### src/rtl/hs32_mem_pkg.sv
// Shared definitions for the hs32 external-memory path: arbiter state encoding,
// master ids and the request bundle latched toward ext_sram.
package hs32_mem_pkg;

    localparam int ADDR_W = 32;
    localparam int DATA_W = 32;

    typedef enum logic [1:0] {
        ST_IDLE  = 2'd0,
        ST_ISSUE = 2'd1,
        ST_WAIT  = 2'd2,
        ST_RESP  = 2'd3
    } arb_state_t;

    localparam logic MST_D = 1'b0;
    localparam logic MST_I = 1'b1;

    typedef struct packed {
        logic              rw;
        logic [ADDR_W-1:0] addr;
        logic [DATA_W-1:0] dtw;
    } mem_req_t;

endpackage

### src/rtl/mem_arb_pick.sv
// Grant selection for the two-master arbiter: data master wins unless the
// fetch master has been passed over STARVE_MAX times in a row.
module mem_arb_pick
    import hs32_mem_pkg::*;
#(
    parameter int STARVE_MAX = 4,
    parameter int CNT_W      = $clog2(STARVE_MAX + 1)
) (
    input  logic             d_valid,
    input  logic             i_valid,
    input  logic [CNT_W-1:0] starve_cnt,
    output logic             grant,
    output logic [CNT_W-1:0] cnt_next
);

    localparam logic [CNT_W-1:0] CNT_MAX = CNT_W'(STARVE_MAX);

    // With neither request pending the outputs are don't-care; the caller only
    // commits them when at least one master is asking.
    always_comb begin
        grant    = MST_I;
        cnt_next = '0;
        if (d_valid && !(i_valid && (starve_cnt == CNT_MAX))) begin
            grant = MST_D;
            if (i_valid) begin
                cnt_next = (starve_cnt == CNT_MAX) ? CNT_MAX : starve_cnt + 1'b1;
            end
        end
    end

endmodule

### src/rtl/mem_arbiter.sv
// Two-master (data / instruction-fetch) arbiter in front of ext_sram. One
// transaction in flight; request fields are held from issue until the response.
module mem_arbiter
    import hs32_mem_pkg::*;
#(
    parameter int STARVE_MAX = 4
) (
    input  logic              clk,
    input  logic              reset,
    input  logic              d_valid,
    input  logic              d_rw,
    input  logic [ADDR_W-1:0] d_addr,
    input  logic [DATA_W-1:0] d_dtw,
    output logic              d_ready,
    output logic [DATA_W-1:0] d_dtr,
    input  logic              i_valid,
    input  logic [ADDR_W-1:0] i_addr,
    output logic              i_ready,
    output logic [DATA_W-1:0] i_dtr,
    output logic              mem_valid,
    output logic              mem_rw,
    output logic [ADDR_W-1:0] mem_addr,
    output logic [DATA_W-1:0] mem_dtw,
    input  logic              mem_ready,
    input  logic [DATA_W-1:0] mem_dtr,
    output logic              busy
);

    localparam int CNT_W = $clog2(STARVE_MAX + 1);

    arb_state_t        r_state;
    arb_state_t        w_next_state;
    logic              r_grant;
    logic [CNT_W-1:0]  r_starve_cnt;
    logic              w_grant;
    logic [CNT_W-1:0]  w_cnt_next;
    logic              w_req;
    logic              w_take;
    mem_req_t          r_req;
    logic [DATA_W-1:0] r_d_dtr;
    logic [DATA_W-1:0] r_i_dtr;

    assign w_req  = d_valid | i_valid;
    assign w_take = (r_state == ST_IDLE) && w_req;

    mem_arb_pick #(
        .STARVE_MAX (STARVE_MAX),
        .CNT_W      (CNT_W)
    ) u_pick (
        .d_valid    (d_valid),
        .i_valid    (i_valid),
        .starve_cnt (r_starve_cnt),
        .grant      (w_grant),
        .cnt_next   (w_cnt_next)
    );

    always_ff @(posedge clk) begin
        if (reset) begin
            r_state <= ST_IDLE;
        end else begin
            r_state <= w_next_state;
        end
    end

    always_comb begin
        w_next_state = r_state;
        case (r_state)
            ST_IDLE:  if (w_req) w_next_state = ST_ISSUE;
            ST_ISSUE: w_next_state = ST_WAIT;
            ST_WAIT:  if (mem_ready) w_next_state = ST_RESP;
            ST_RESP:  w_next_state = ST_IDLE;
            default:  w_next_state = ST_IDLE;
        endcase
    end

    // Request latch and response capture; mem_ready outside WAIT is ignored.
    always_ff @(posedge clk) begin
        if (reset) begin
            r_grant      <= MST_D;
            r_starve_cnt <= '0;
            r_req        <= '0;
            r_d_dtr      <= '0;
            r_i_dtr      <= '0;
        end else begin
            if (w_take) begin
                r_grant      <= w_grant;
                r_starve_cnt <= w_cnt_next;
                if (w_grant == MST_D) begin
                    r_req.rw   <= d_rw;
                    r_req.addr <= d_addr;
                    r_req.dtw  <= d_dtw;
                end else begin
                    r_req.rw   <= 1'b0;
                    r_req.addr <= i_addr;
                    r_req.dtw  <= '0;
                end
            end
            if ((r_state == ST_WAIT) && mem_ready) begin
                if (r_grant == MST_D) begin
                    r_d_dtr <= mem_dtr;
                end else begin
                    r_i_dtr <= mem_dtr;
                end
            end
        end
    end

    always_comb begin
        mem_valid = (r_state == ST_ISSUE);
        busy      = (r_state != ST_IDLE);
        d_ready   = (r_state == ST_RESP) && (r_grant == MST_D);
        i_ready   = (r_state == ST_RESP) && (r_grant == MST_I);
    end

    assign mem_rw   = r_req.rw;
    assign mem_addr = r_req.addr;
    assign mem_dtw  = r_req.dtw;
    assign d_dtr    = r_d_dtr;
    assign i_dtr    = r_i_dtr;

endmodule

### config.mk
export PLATFORM = ihp-sg13g2
export DESIGN_NAME = mem_arbiter
export DESIGN_NICKNAME = d
export VERILOG_FILES = /design/src/rtl/hs32_mem_pkg.sv /design/src/rtl/mem_arb_pick.sv /design/src/rtl/mem_arbiter.sv
export SDC_FILE = /design/constraint.sdc
export NUM_CORES = 1
export LEC_CHECK = 0
export BUFFER_PORTS_ARGS = -buffer_cell sg13g2_buf_2
export CAP_MARGIN = 5
export CORE_ASPECT_RATIO = 0.8
export CORE_MARGIN = 20
export CORE_UTILIZATION = 25
export CTS_CLUSTER_DIAMETER = 150
export DETAILED_ROUTE_END_ITERATION = 6
export PLACE_DENSITY = 0.49
export SLEW_MARGIN = 40
export SYNTH_ARGS = -nofsm -noshare
export SYNTH_HDL_FRONTEND = slang
export SYNTH_SLANG_ARGS = --single-unit
export TNS_END_PERCENT = 1
### constraint.sdc
create_clock -name clk -period 1.5 [get_ports clk]
set_input_delay 0.225 -clock clk [delete_from_list [all_inputs] [get_ports clk]]
set_output_delay 0.225 -clock clk [all_outputs]
set_load 0.03 [all_outputs]
### ihp-sg13g2_excerpts/config.mk
# From ihp-sg13g2/config.mk (excerpt)
# The design's config.mk overrides what is set with ?=.
export DONT_USE_CELLS += \
sg13g2_lgcp_1 \
sg13g2_sighold \
sg13g2_slgcp_1 \
sg13g2_dfrbp_2
export IO_PLACER_V ?= Metal2
export IO_PLACER_H ?= Metal3
export MIN_ROUTING_LAYER    ?= Metal2
export MAX_ROUTING_LAYER    ?= Metal5
### ihp-sg13g2_excerpts/tech.lef
# From ihp-sg13g2/lef/sg13g2_tech.lef (excerpt)
LAYER Metal2
  TYPE ROUTING ;
  DIRECTION VERTICAL ;
  PITCH 0.48 ;
  WIDTH 0.20 ;
END Metal2
LAYER Metal3
  TYPE ROUTING ;
  DIRECTION HORIZONTAL ;
  PITCH 0.42 ;
  WIDTH 0.20 ;
END Metal3
LAYER Metal4
  TYPE ROUTING ;
  DIRECTION VERTICAL ;
  PITCH 0.48 ;
  WIDTH 0.20 ;
END Metal4
LAYER Metal5
  TYPE ROUTING ;
  DIRECTION HORIZONTAL ;
  PITCH 0.42 ;
  WIDTH 0.20 ;
END Metal5
# From ihp-sg13g2/lef/sg13g2_stdcell.lef (excerpt)
SITE CoreSite
  CLASS CORE ;
  SIZE 0.48 BY 3.78 ;
END CoreSite
### ihp-sg13g2_excerpts/setRC.tcl
# From ihp-sg13g2/setRC.tcl (excerpt)
# kohm/um and pF/um, for estimates until the routed wires are extracted.
set_layer_rc -layer Metal2 -resistance 2.53519E-03 -capacitance 1.69121E-04
set_layer_rc -layer Metal3 -resistance 1.54329E-03 -capacitance 1.82832E-04
set_layer_rc -layer Metal4 -resistance 6.31424E-04 -capacitance 1.66454E-04
set_layer_rc -layer Metal5 -resistance 6.84051E-04 -capacitance 8.57431E-05
set_wire_rc -signal -resistance 2.07259E-03 -capacitance 1.73072E-04
set_wire_rc -clock -resistance 2.48603E-03 -capacitance 1.44812E-04
### ihp-sg13g2_excerpts/cells.lib
/* An excerpt, not the whole library; the values are those that the flow read. It holds, for a
   selection of cell families, the type with the most total area after synthesis. Some cells of the
   worst setup path after layout are included. Some of that path's arcs have their delay table, with
   only the index points near the path's slews and loads. Other cells, attributes and tables are
   omitted. */
/* ihp-sg13g2/lib/sg13g2_stdcell_typ_1p20V_25C.lib */
library (sg13g2_stdcell_typ_1p20V_25C) {
  delay_model : table_lookup;
  capacitive_load_unit (1,pf);
  leakage_power_unit : "1pW";
  time_unit : "1ns";
  voltage_unit : "1V";
  input_threshold_pct_fall : 50;
  input_threshold_pct_rise : 50;
  nom_temperature : 25;
  nom_voltage : 1.2;
  output_threshold_pct_fall : 50;
  output_threshold_pct_rise : 50;
  slew_lower_threshold_pct_fall : 20;
  slew_lower_threshold_pct_rise : 20;
  slew_upper_threshold_pct_fall : 80;
  slew_upper_threshold_pct_rise : 80;
  operating_conditions (sg13g2_stdcell_typ_1p20V_25C) {
    process : 1;
    temperature : 25;
    voltage : 1.2;
  }
  lu_table_template (TIMING_DELAY_7x7ds1) {
    variable_1 : input_net_transition;
    variable_2 : total_output_net_capacitance;
  }
  cell (sg13g2_a21oi_1) {
    area : 9.072;
    cell_leakage_power : 114.477;
    pin (Y) {
      direction : "output";
      function : "!((A1*A2)+B1)";
    }
    pin (A1) {
      direction : "input";
      capacitance : 0.00301392;
      rise_capacitance : 0.00298592;
      fall_capacitance : 0.00304192;
    }
    pin (A2) {
      direction : "input";
      capacitance : 0.00304949;
      rise_capacitance : 0.00309582;
      fall_capacitance : 0.00300316;
    }
    pin (B1) {
      direction : "input";
      capacitance : 0.00287829;
      rise_capacitance : 0.0029488;
      fall_capacitance : 0.00280779;
    }
  }
  cell (sg13g2_buf_2) {
    area : 9.072;
    pin (X) {
      direction : "output";
      function : "A";
      timing () {
        related_pin : "A";
        timing_sense : positive_unate;
        timing_type : combinational;
        cell_rise (TIMING_DELAY_7x7ds1) {
          index_1 ("0.0966, 0.174");
          index_2 ("0.001, 0.0468, 0.078");
          values ( \
            "0.0935084, 0.164723, 0.20844", \
            "0.117733, 0.190429, 0.234213" \
          );
        }
      }
    }
    pin (A) {
      direction : "input";
      capacitance : 0.00261926;
      rise_capacitance : 0.002663;
      fall_capacitance : 0.00257552;
    }
  }
  cell (sg13g2_dfrbpq_1) {
    area : 48.9888;
    cell_leakage_power : 510.516;
    pin (Q) {
      direction : "output";
      function : "IQ";
      timing () {
        related_pin : "CLK";
        timing_sense : non_unate;
        timing_type : rising_edge;
        cell_rise (TIMING_DELAY_7x7ds1) {
          index_1 ("0.0186, 0.0966, 0.174");
          index_2 ("0.0234, 0.039, 0.0648");
          values ( \
            "0.221556, 0.264872, 0.336742", \
            "0.259702, 0.303134, 0.374646", \
            "0.28525, 0.328671, 0.400172" \
          );
        }
      }
    }
    pin (CLK) {
      direction : "input";
      capacitance : 0.00276968;
      rise_capacitance : 0.00296935;
      fall_capacitance : 0.00253673;
    }
    pin (D) {
      direction : "input";
      capacitance : 0.00141962;
      rise_capacitance : 0.00140953;
      fall_capacitance : 0.00142972;
    }
    pin (RESET_B) {
      direction : "input";
      capacitance : 0.00508666;
      rise_capacitance : 0.00509659;
      fall_capacitance : 0.00507838;
    }
    ff (IQ,IQN) {
      clear : "RESET_B'";
      clocked_on : "CLK";
      next_state : "D";
    }
  }
  cell (sg13g2_nand2_1) {
    area : 7.2576;
    cell_leakage_power : 81.2456;
    pin (Y) {
      direction : "output";
      function : "!(A*B)";
      timing () {
        related_pin : "A";
        timing_sense : negative_unate;
        timing_type : combinational;
        cell_fall (TIMING_DELAY_7x7ds1) {
          index_1 ("0.0966, 0.174, 0.3294");
          index_2 ("0.001, 0.0234");
          values ( \
            "0.0529312, 0.165599", \
            "0.0657727, 0.201198", \
            "0.083334, 0.257155" \
          );
        }
      }
    }
    pin (A) {
      direction : "input";
      capacitance : 0.00288593;
      rise_capacitance : 0.00292764;
      fall_capacitance : 0.00284422;
    }
    pin (B) {
      direction : "input";
      capacitance : 0.00297812;
      rise_capacitance : 0.00309603;
      fall_capacitance : 0.0028602;
    }
  }
  cell (sg13g2_nor2_1) {
    area : 7.2576;
    pin (Y) {
      direction : "output";
      function : "!(A+B)";
      timing () {
        related_pin : "B";
        timing_sense : negative_unate;
        timing_type : combinational;
        cell_rise (TIMING_DELAY_7x7ds1) {
          index_1 ("0.0186, 0.0966");
          index_2 ("0.001, 0.0234");
          values ( \
            "0.0354437, 0.167884", \
            "0.0583183, 0.203188" \
          );
        }
      }
    }
    pin (A) {
      direction : "input";
      capacitance : 0.00304068;
      rise_capacitance : 0.00301218;
      fall_capacitance : 0.00306918;
    }
    pin (B) {
      direction : "input";
      capacitance : 0.00291906;
      rise_capacitance : 0.00299277;
      fall_capacitance : 0.00284534;
    }
  }
}
---- Yosys cells after proc, flatten, opt, wreduce, memory -nomap -nowiden ----
Index checks and enable logic that the tools add are counted.
cells by class
  equality and inequality tests ........... 6
  reduce and logical (&&, ||, !) cells .... 12
  mux-type cells .......................... 8
  add/subtract/negate cells ............... 1
  bitwise operators ....................... 2
operators by type and width
  kind                                                                   number
  65-bit 2-to-1 mux                                                      1
  3-bit 2-to-1 mux                                                       3
  2-bit case mux with 4 select lines                                     1
  1-bit logical AND                                                      6
  2-bit AND reduction                                                    3
  2-bit equality test, second input constant                             2
  2-bit 2-to-1 mux                                                       2
  2-bit != test, second input constant                                   2
  3-bit by 1-bit adder with 3-bit output, second input constant          1
  3-bit equality test, second input constant                             1
  2-bit by 1-bit equality test with 1-bit output, second input constant  1
  2-bit logical NOT                                                      1
  2-bit nonzero test                                                     1
  1-bit logical NOT                                                      1
  1-bit 2-to-1 mux                                                       1
  1-bit NOT                                                              1
  1-bit bitwise OR                                                       1
storage, ports and cells
  output and inout port bits .............. 133
  word-level logic and storage cells ...... 37
  register bits after elaboration ......... 135

---- Longest topological paths before layout ----
  depth after elaboration ................. 5
  mapped depth ............................ 9

---- Modules after synthesis ----
From an unflattened synthesis, not the netlist that was laid out.
unflattened totals
  cell total of the unflattened synthesis .. 630
  area total of the unflattened synthesis .. 12252.6 um^2
modules (own cells, without submodules)
  module        cells an instance  instances  area each (um^2)  sequential area each (um^2)
  mem_arbiter   618                1          12123.8           6613.5
  mem_arb_pick  12                 1          128.8             0.0

---- Worst setup path after synthesis ----
Ideal clock, no wire load.
  path kind ............................... register -> register
  from .................................... reg r_state[1]
  to ...................................... reg r_starve_cnt[2]
  clock period less this slack ............ 0.980 ns
  arrival ................................. 0.854 ns
  library setup time ...................... 0.126 ns
  path buffers ............................ 4
  cell stages (with the launch flop) ...... 9
  required time ........................... 1.374 ns
  slack ................................... 0.520 ns
  cells stage by stage .................... dfrbpq_1 buf_8 nor2_2 buf_8 o21ai_1 buf_4 buf_8 or4_1 a21oi_1
on the way
  cells in the longest elaborated chain, start to end .. 2
ends and longest elaborated chain
  what                    RTL line           text
  start, declared         mem_arbiter.sv:31  arb_state_t r_state;
  start signal, assigned  mem_arbiter.sv:61  r_state <= w_next_state;
  2-bit logical NOT       mem_arbiter.sv:44  assign w_take = (r_state == ST_IDLE) && w_req;
  1-bit logical AND       mem_arbiter.sv:44
  end signal, assigned    mem_arbiter.sv:87  r_starve_cnt <= w_cnt_next;
  end, declared           mem_arbiter.sv:34  logic [CNT_W-1:0] r_starve_cnt;
Every way passes these cells.
A chain may end at the register's enable or synchronous reset.

---- Worst setup path after layout ----
  from .................................... reg r_state[1]
  to ...................................... out i_ready
on the way
  cells in the longest elaborated chain, start to end .. 2
ends and longest elaborated chain
  what                 RTL line            text
  2-bit equality test  mem_arbiter.sv:112  i_ready = (r_state == ST_RESP) && (r_grant == MST_I);
  1-bit logical AND    mem_arbiter.sv:112
  end, declared        mem_arbiter.sv:18   output logic i_ready,
Every way passes these cells.

---- Use of the excerpt's cells after synthesis ----
instances and area
  library cell                   number  total area (um^2)
  dfrbpq_1                       135     6613.5
  nand2_1                        196     1422.5
  a21oi_1                        131     1188.4
  buf_2                          10      90.7
  nor2_1                         4       29.0
  types not in the excerpt (21)  178     1941.3
  total                          654     11285.5

---- Worst setup path after layout, arc by arc ----
Extracted parasitics: loads include the wires, and delays are computed at the effective capacitance, not at the whole load.
launch
  path kind ............................... register -> output
  clock arrival at the launching flip-flop .. 0.3622 ns
arc by arc
  library cell  pins      transitions   input wire delay (ns)  input transition (ns)  fanout  output load (pF)  cell delay (ns)
  dfrbpq_1      CLK to Q  rise to rise  0.0000                 0.0259                 7       0.0331            0.2519
  nand2_1       A to Y    rise to fall  0.0002                 0.1394                 2       0.0119            0.1209
  nor2_1        B to Y    fall to rise  0.0003                 0.0964                 1       0.0161            0.1557
  buf_2         A to X    rise to rise  0.0005                 0.1539                 1       0.0335            0.1625
at the end point
  arrival ................................. 1.0546 ns
  required time ........................... 1.2750 ns
  slack ................................... 0.2204 ns

==> flow_summary_export.csv <==
group,metric,value,unit
power_and_ir_drop,p_sw,2230,uW
clock_network,cts_sinks,135,
drt,metal2Wirelength,15700,um
cells_and_area,antenna-diode-count,0,
timing,clock.fmax,782,MHz
synthesis,synthMuxAreaShare,0,
power_and_ir_drop,power_leakage,1.79,uW
timing,finalMaxSlewViolations,0,
timing,setup_tns,0,ns
global_route,grt_pass1_vias,6743,
synthesis,yosysTopAreaCell,"dfrbpq_1",
timing,fin_ws,0.220,ns
critical_path,r2r_end,"i_dtr[28]",
critical_path,path_class,"register to primary output",
clock_network,cts_buffers,49,
power_and_ir_drop,swShare,0.201,
die,rows,49,
timing,finalHoldViolCount,0,
timing,fanout_violations,1,
die,dieArea,63800,um^2
synthesis,synth-xor-area-share,0.00129,
power_and_ir_drop,clockPowerShare,0.408,
synthesis,synth.top_cell.area_share,0.586,
cells_and_area,drive_gt1_frac,0.303,
timing,finalCritPeriodShare,0.853,
die,io_pins,267,
drt,wl_metal3,17200,um
timing,grt_setup_unrepaired,"no",
synthesis,synth-simple-area-share,0.172,
power_and_ir_drop,seq_power_share,0.478,
critical_path,r2r_cells,5,
drt,drtIter0Drc,224,
clock_network,root_buffer,"buf_8",
drt,wl_per_cell,28.2,um
critical_path,start_kind,"register",
global_route,grt_overflow,0,
synthesis,yosysSeqAreaShare,0.586,
global_route,antenna_found_initial,0,
power_and_ir_drop,p_comb_frac,0.114,
drt,first_pass_iters,4,
drt,metal4_wirelength,122,um
clock_network,insertion_delay,0.37,ns
place,place_congestion,0.605,
critical_path,cp_max_fo,7,
drt,num_vias,5916,
place,dp_worst_setup_slack,0.177,ns
critical_path,crit_path_end,"i_ready",
clock_network,cts_max_path_buffers,3,
job,maxCapViolCount,0,
synthesis,synth_comb_area_leader,"simple AND/OR/NAND/NOR gates",
status,outcome,"complete, but fails checks",
clock_network,cts_setup_buffers,0,
place,placed_area,14800,um^2
synthesis,synth_ff_type,"dfrbpq_1",
global_route,grt_max_degree,17,
cells_and_area,finalNetCount,1301,
cells_and_area,final_cell_mix,"buf_2 (292), nand2_1 (196), dfrbpq_1 (135), tiehi (135), a21oi_1 (131)",
die,taps,0,
die,die_w,278,um
global_route,track_usage,0.0682,
timing,setup_viol,0,
place,dp_hpwl,26600,um
critical_path,r2r-start,"r_state[1]",
critical_path,worstPathArrival,1.05,ns
clock_network,cts_max_level,5,
place,portBuffers,266,
min_path,min_path_type,"primary input to register",
synthesis,yosys_warnings,1,
synthesis,synth_cells,654,
min_path,min-delay-start,"d_dtw[9]",
power_and_ir_drop,finalPower,11100,uW
die,start_util,0.257,
drt,avgViaCountPerCell,5.05,
critical_path,cp-end-kind,"primary output",
cells_and_area,finalCoreUtilization,0.382,
clock_network,cts_tree,"done",
global_route,grt_first_pass_wirelength,48500,um
cells_and_area,synthToLayoutAreaGrowth,48.5,%
timing,relSlewSlack,0.888,
clock_network,path_clk_slew,0.03,ns
synthesis,synth_area,11300,um^2
critical_path,required,1.27,ns
critical_path,ff2ff_setup_slack,0.25,ns
power_and_ir_drop,p_per_area,661,nW/um^2
synthesis,ys_ff_latch,135,
power_and_ir_drop,p_int,8860,uW
drt,ant_nets,0,
status,violations,"fanout limit",
timing,clock_skew,0.0141,ns
synthesis,synth_compound_area_frac,0.155,
cells_and_area,final_area,16800,um^2
drt,wl,33100,um
drt,post-route-drc-count,0,
critical_path,startpoint,"r_state[1]",
synthesis,avgSynthCellArea,17.3,um^2
timing,tightest_slew,0.281,ns
die,die-height,230,um
synthesis,synth_area_leaders,"dfrbpq_1 (59%), nand2_1 (13%), a21oi_1 (11%)",
cells_and_area,layout_commonest_cell,"buf_2",
die,coreArea,43900,um^2
synthesis,synthDistinctLibCells,26,
timing,fin_crit,1.28,ns
power_and_ir_drop,vdd_drop_max,0.0175,V
-- worst max-delay path: stages (launching register included) --
cell      delay [ns]
dfrbpq_1        0.25
nand2_1         0.12
nor2_1          0.16
buf_2           0.16
-- synthesized netlist by cell type, types with 2 or more instances --
master	n
nor2b_1	6
buf_4	14
nor2_2	3
o21ai_1	2
inv_1	36
a21oi_1	131
buf_8	14
nor2_1	4
a221oi_1	33
buf_2	10
nand3_1	33
buf_1	20
nand2_1	196
nand2b_1	3
nor3_1	2
a22oi_1	3
dfrbpq_1	135
-- worst min path at each step --
| stage | endpoint | slack (ns) | depth (start not counted) |
|---|---|---|---|
| global route | mem_dtw[9] | 0.002 | 3 |
| CTS | mem_dtw[10] | 0.0005 | 3 |
| finish | mem_dtw[9] | 0.04 | 3 |
| detailed placement | mem_dtw[5] | 0.29 | 2 |
| global placement | mem_dtw[11] | 0.28 | 2 |
| floorplan | r_state[0] | 0.31 | 1 |
-- cell type report --
type / instances / area, um^2
multi-input combinational: 424 / 3700
sequential: 135 / 6610
clock inverter: 7 / 38.1
fill: 2842 / 27200
timing repair buffer: 386 / 3730
tie: 135 / 980
clock buffer: 49 / 1500
inverter: 36 / 196
-- power groups by stage --
stage	Combinational (uW)	Sequential [uW]	Clock, uW
after CTS	1260	5300	4620
after floorplan	542	5530	0
after global routing	1390	5320	4810
after detailed placement	1220	5340	0
after global placement	1220	5340	0
final	1260	5300	4530
-- metal layers --
metal,vias to the layer above,global-route usage,share of wire
Metal1,3205,-,-
Metal2,2680,0.146,0.48
Metal3,31,0.128,0.52
Metal4,0,0,0.0037
Metal5,-,0,0
-- logic make-up after synthesis --
logic type | Yosys count
AND/OR/NAND/NOR | 252
flip-flops | 135
XOR/XNOR | 1
AO/OA/AOI/OAI | 171
buffers and inverters | 94
other | 1
-- metrics by stage --
stage,instances,hold WS (ns)
after global placement,1088,0.283
after floorplan,788,0.312
after detailed placement,1088,0.287
final,1172,0.0362
after CTS,1168,0.000485
after global routing,1172,0.00238
-- flip-flops by register name, summed over array words and instances, names as in the netlist --
signal        cells
r_starve_cnt      3
d_dtr            32
mem_dtw          32
r_state           2
mem_addr         32
mem_rw            1
r_grant           1
i_dtr            32
-- timing repair --
action | 4_1_cts | 5_1_grt
endpoints found under the hold margin | 37 | 4
resized for setup | 0 | 0
hold buffers | 24 | 4
Power figures use the tool's default switching activity.
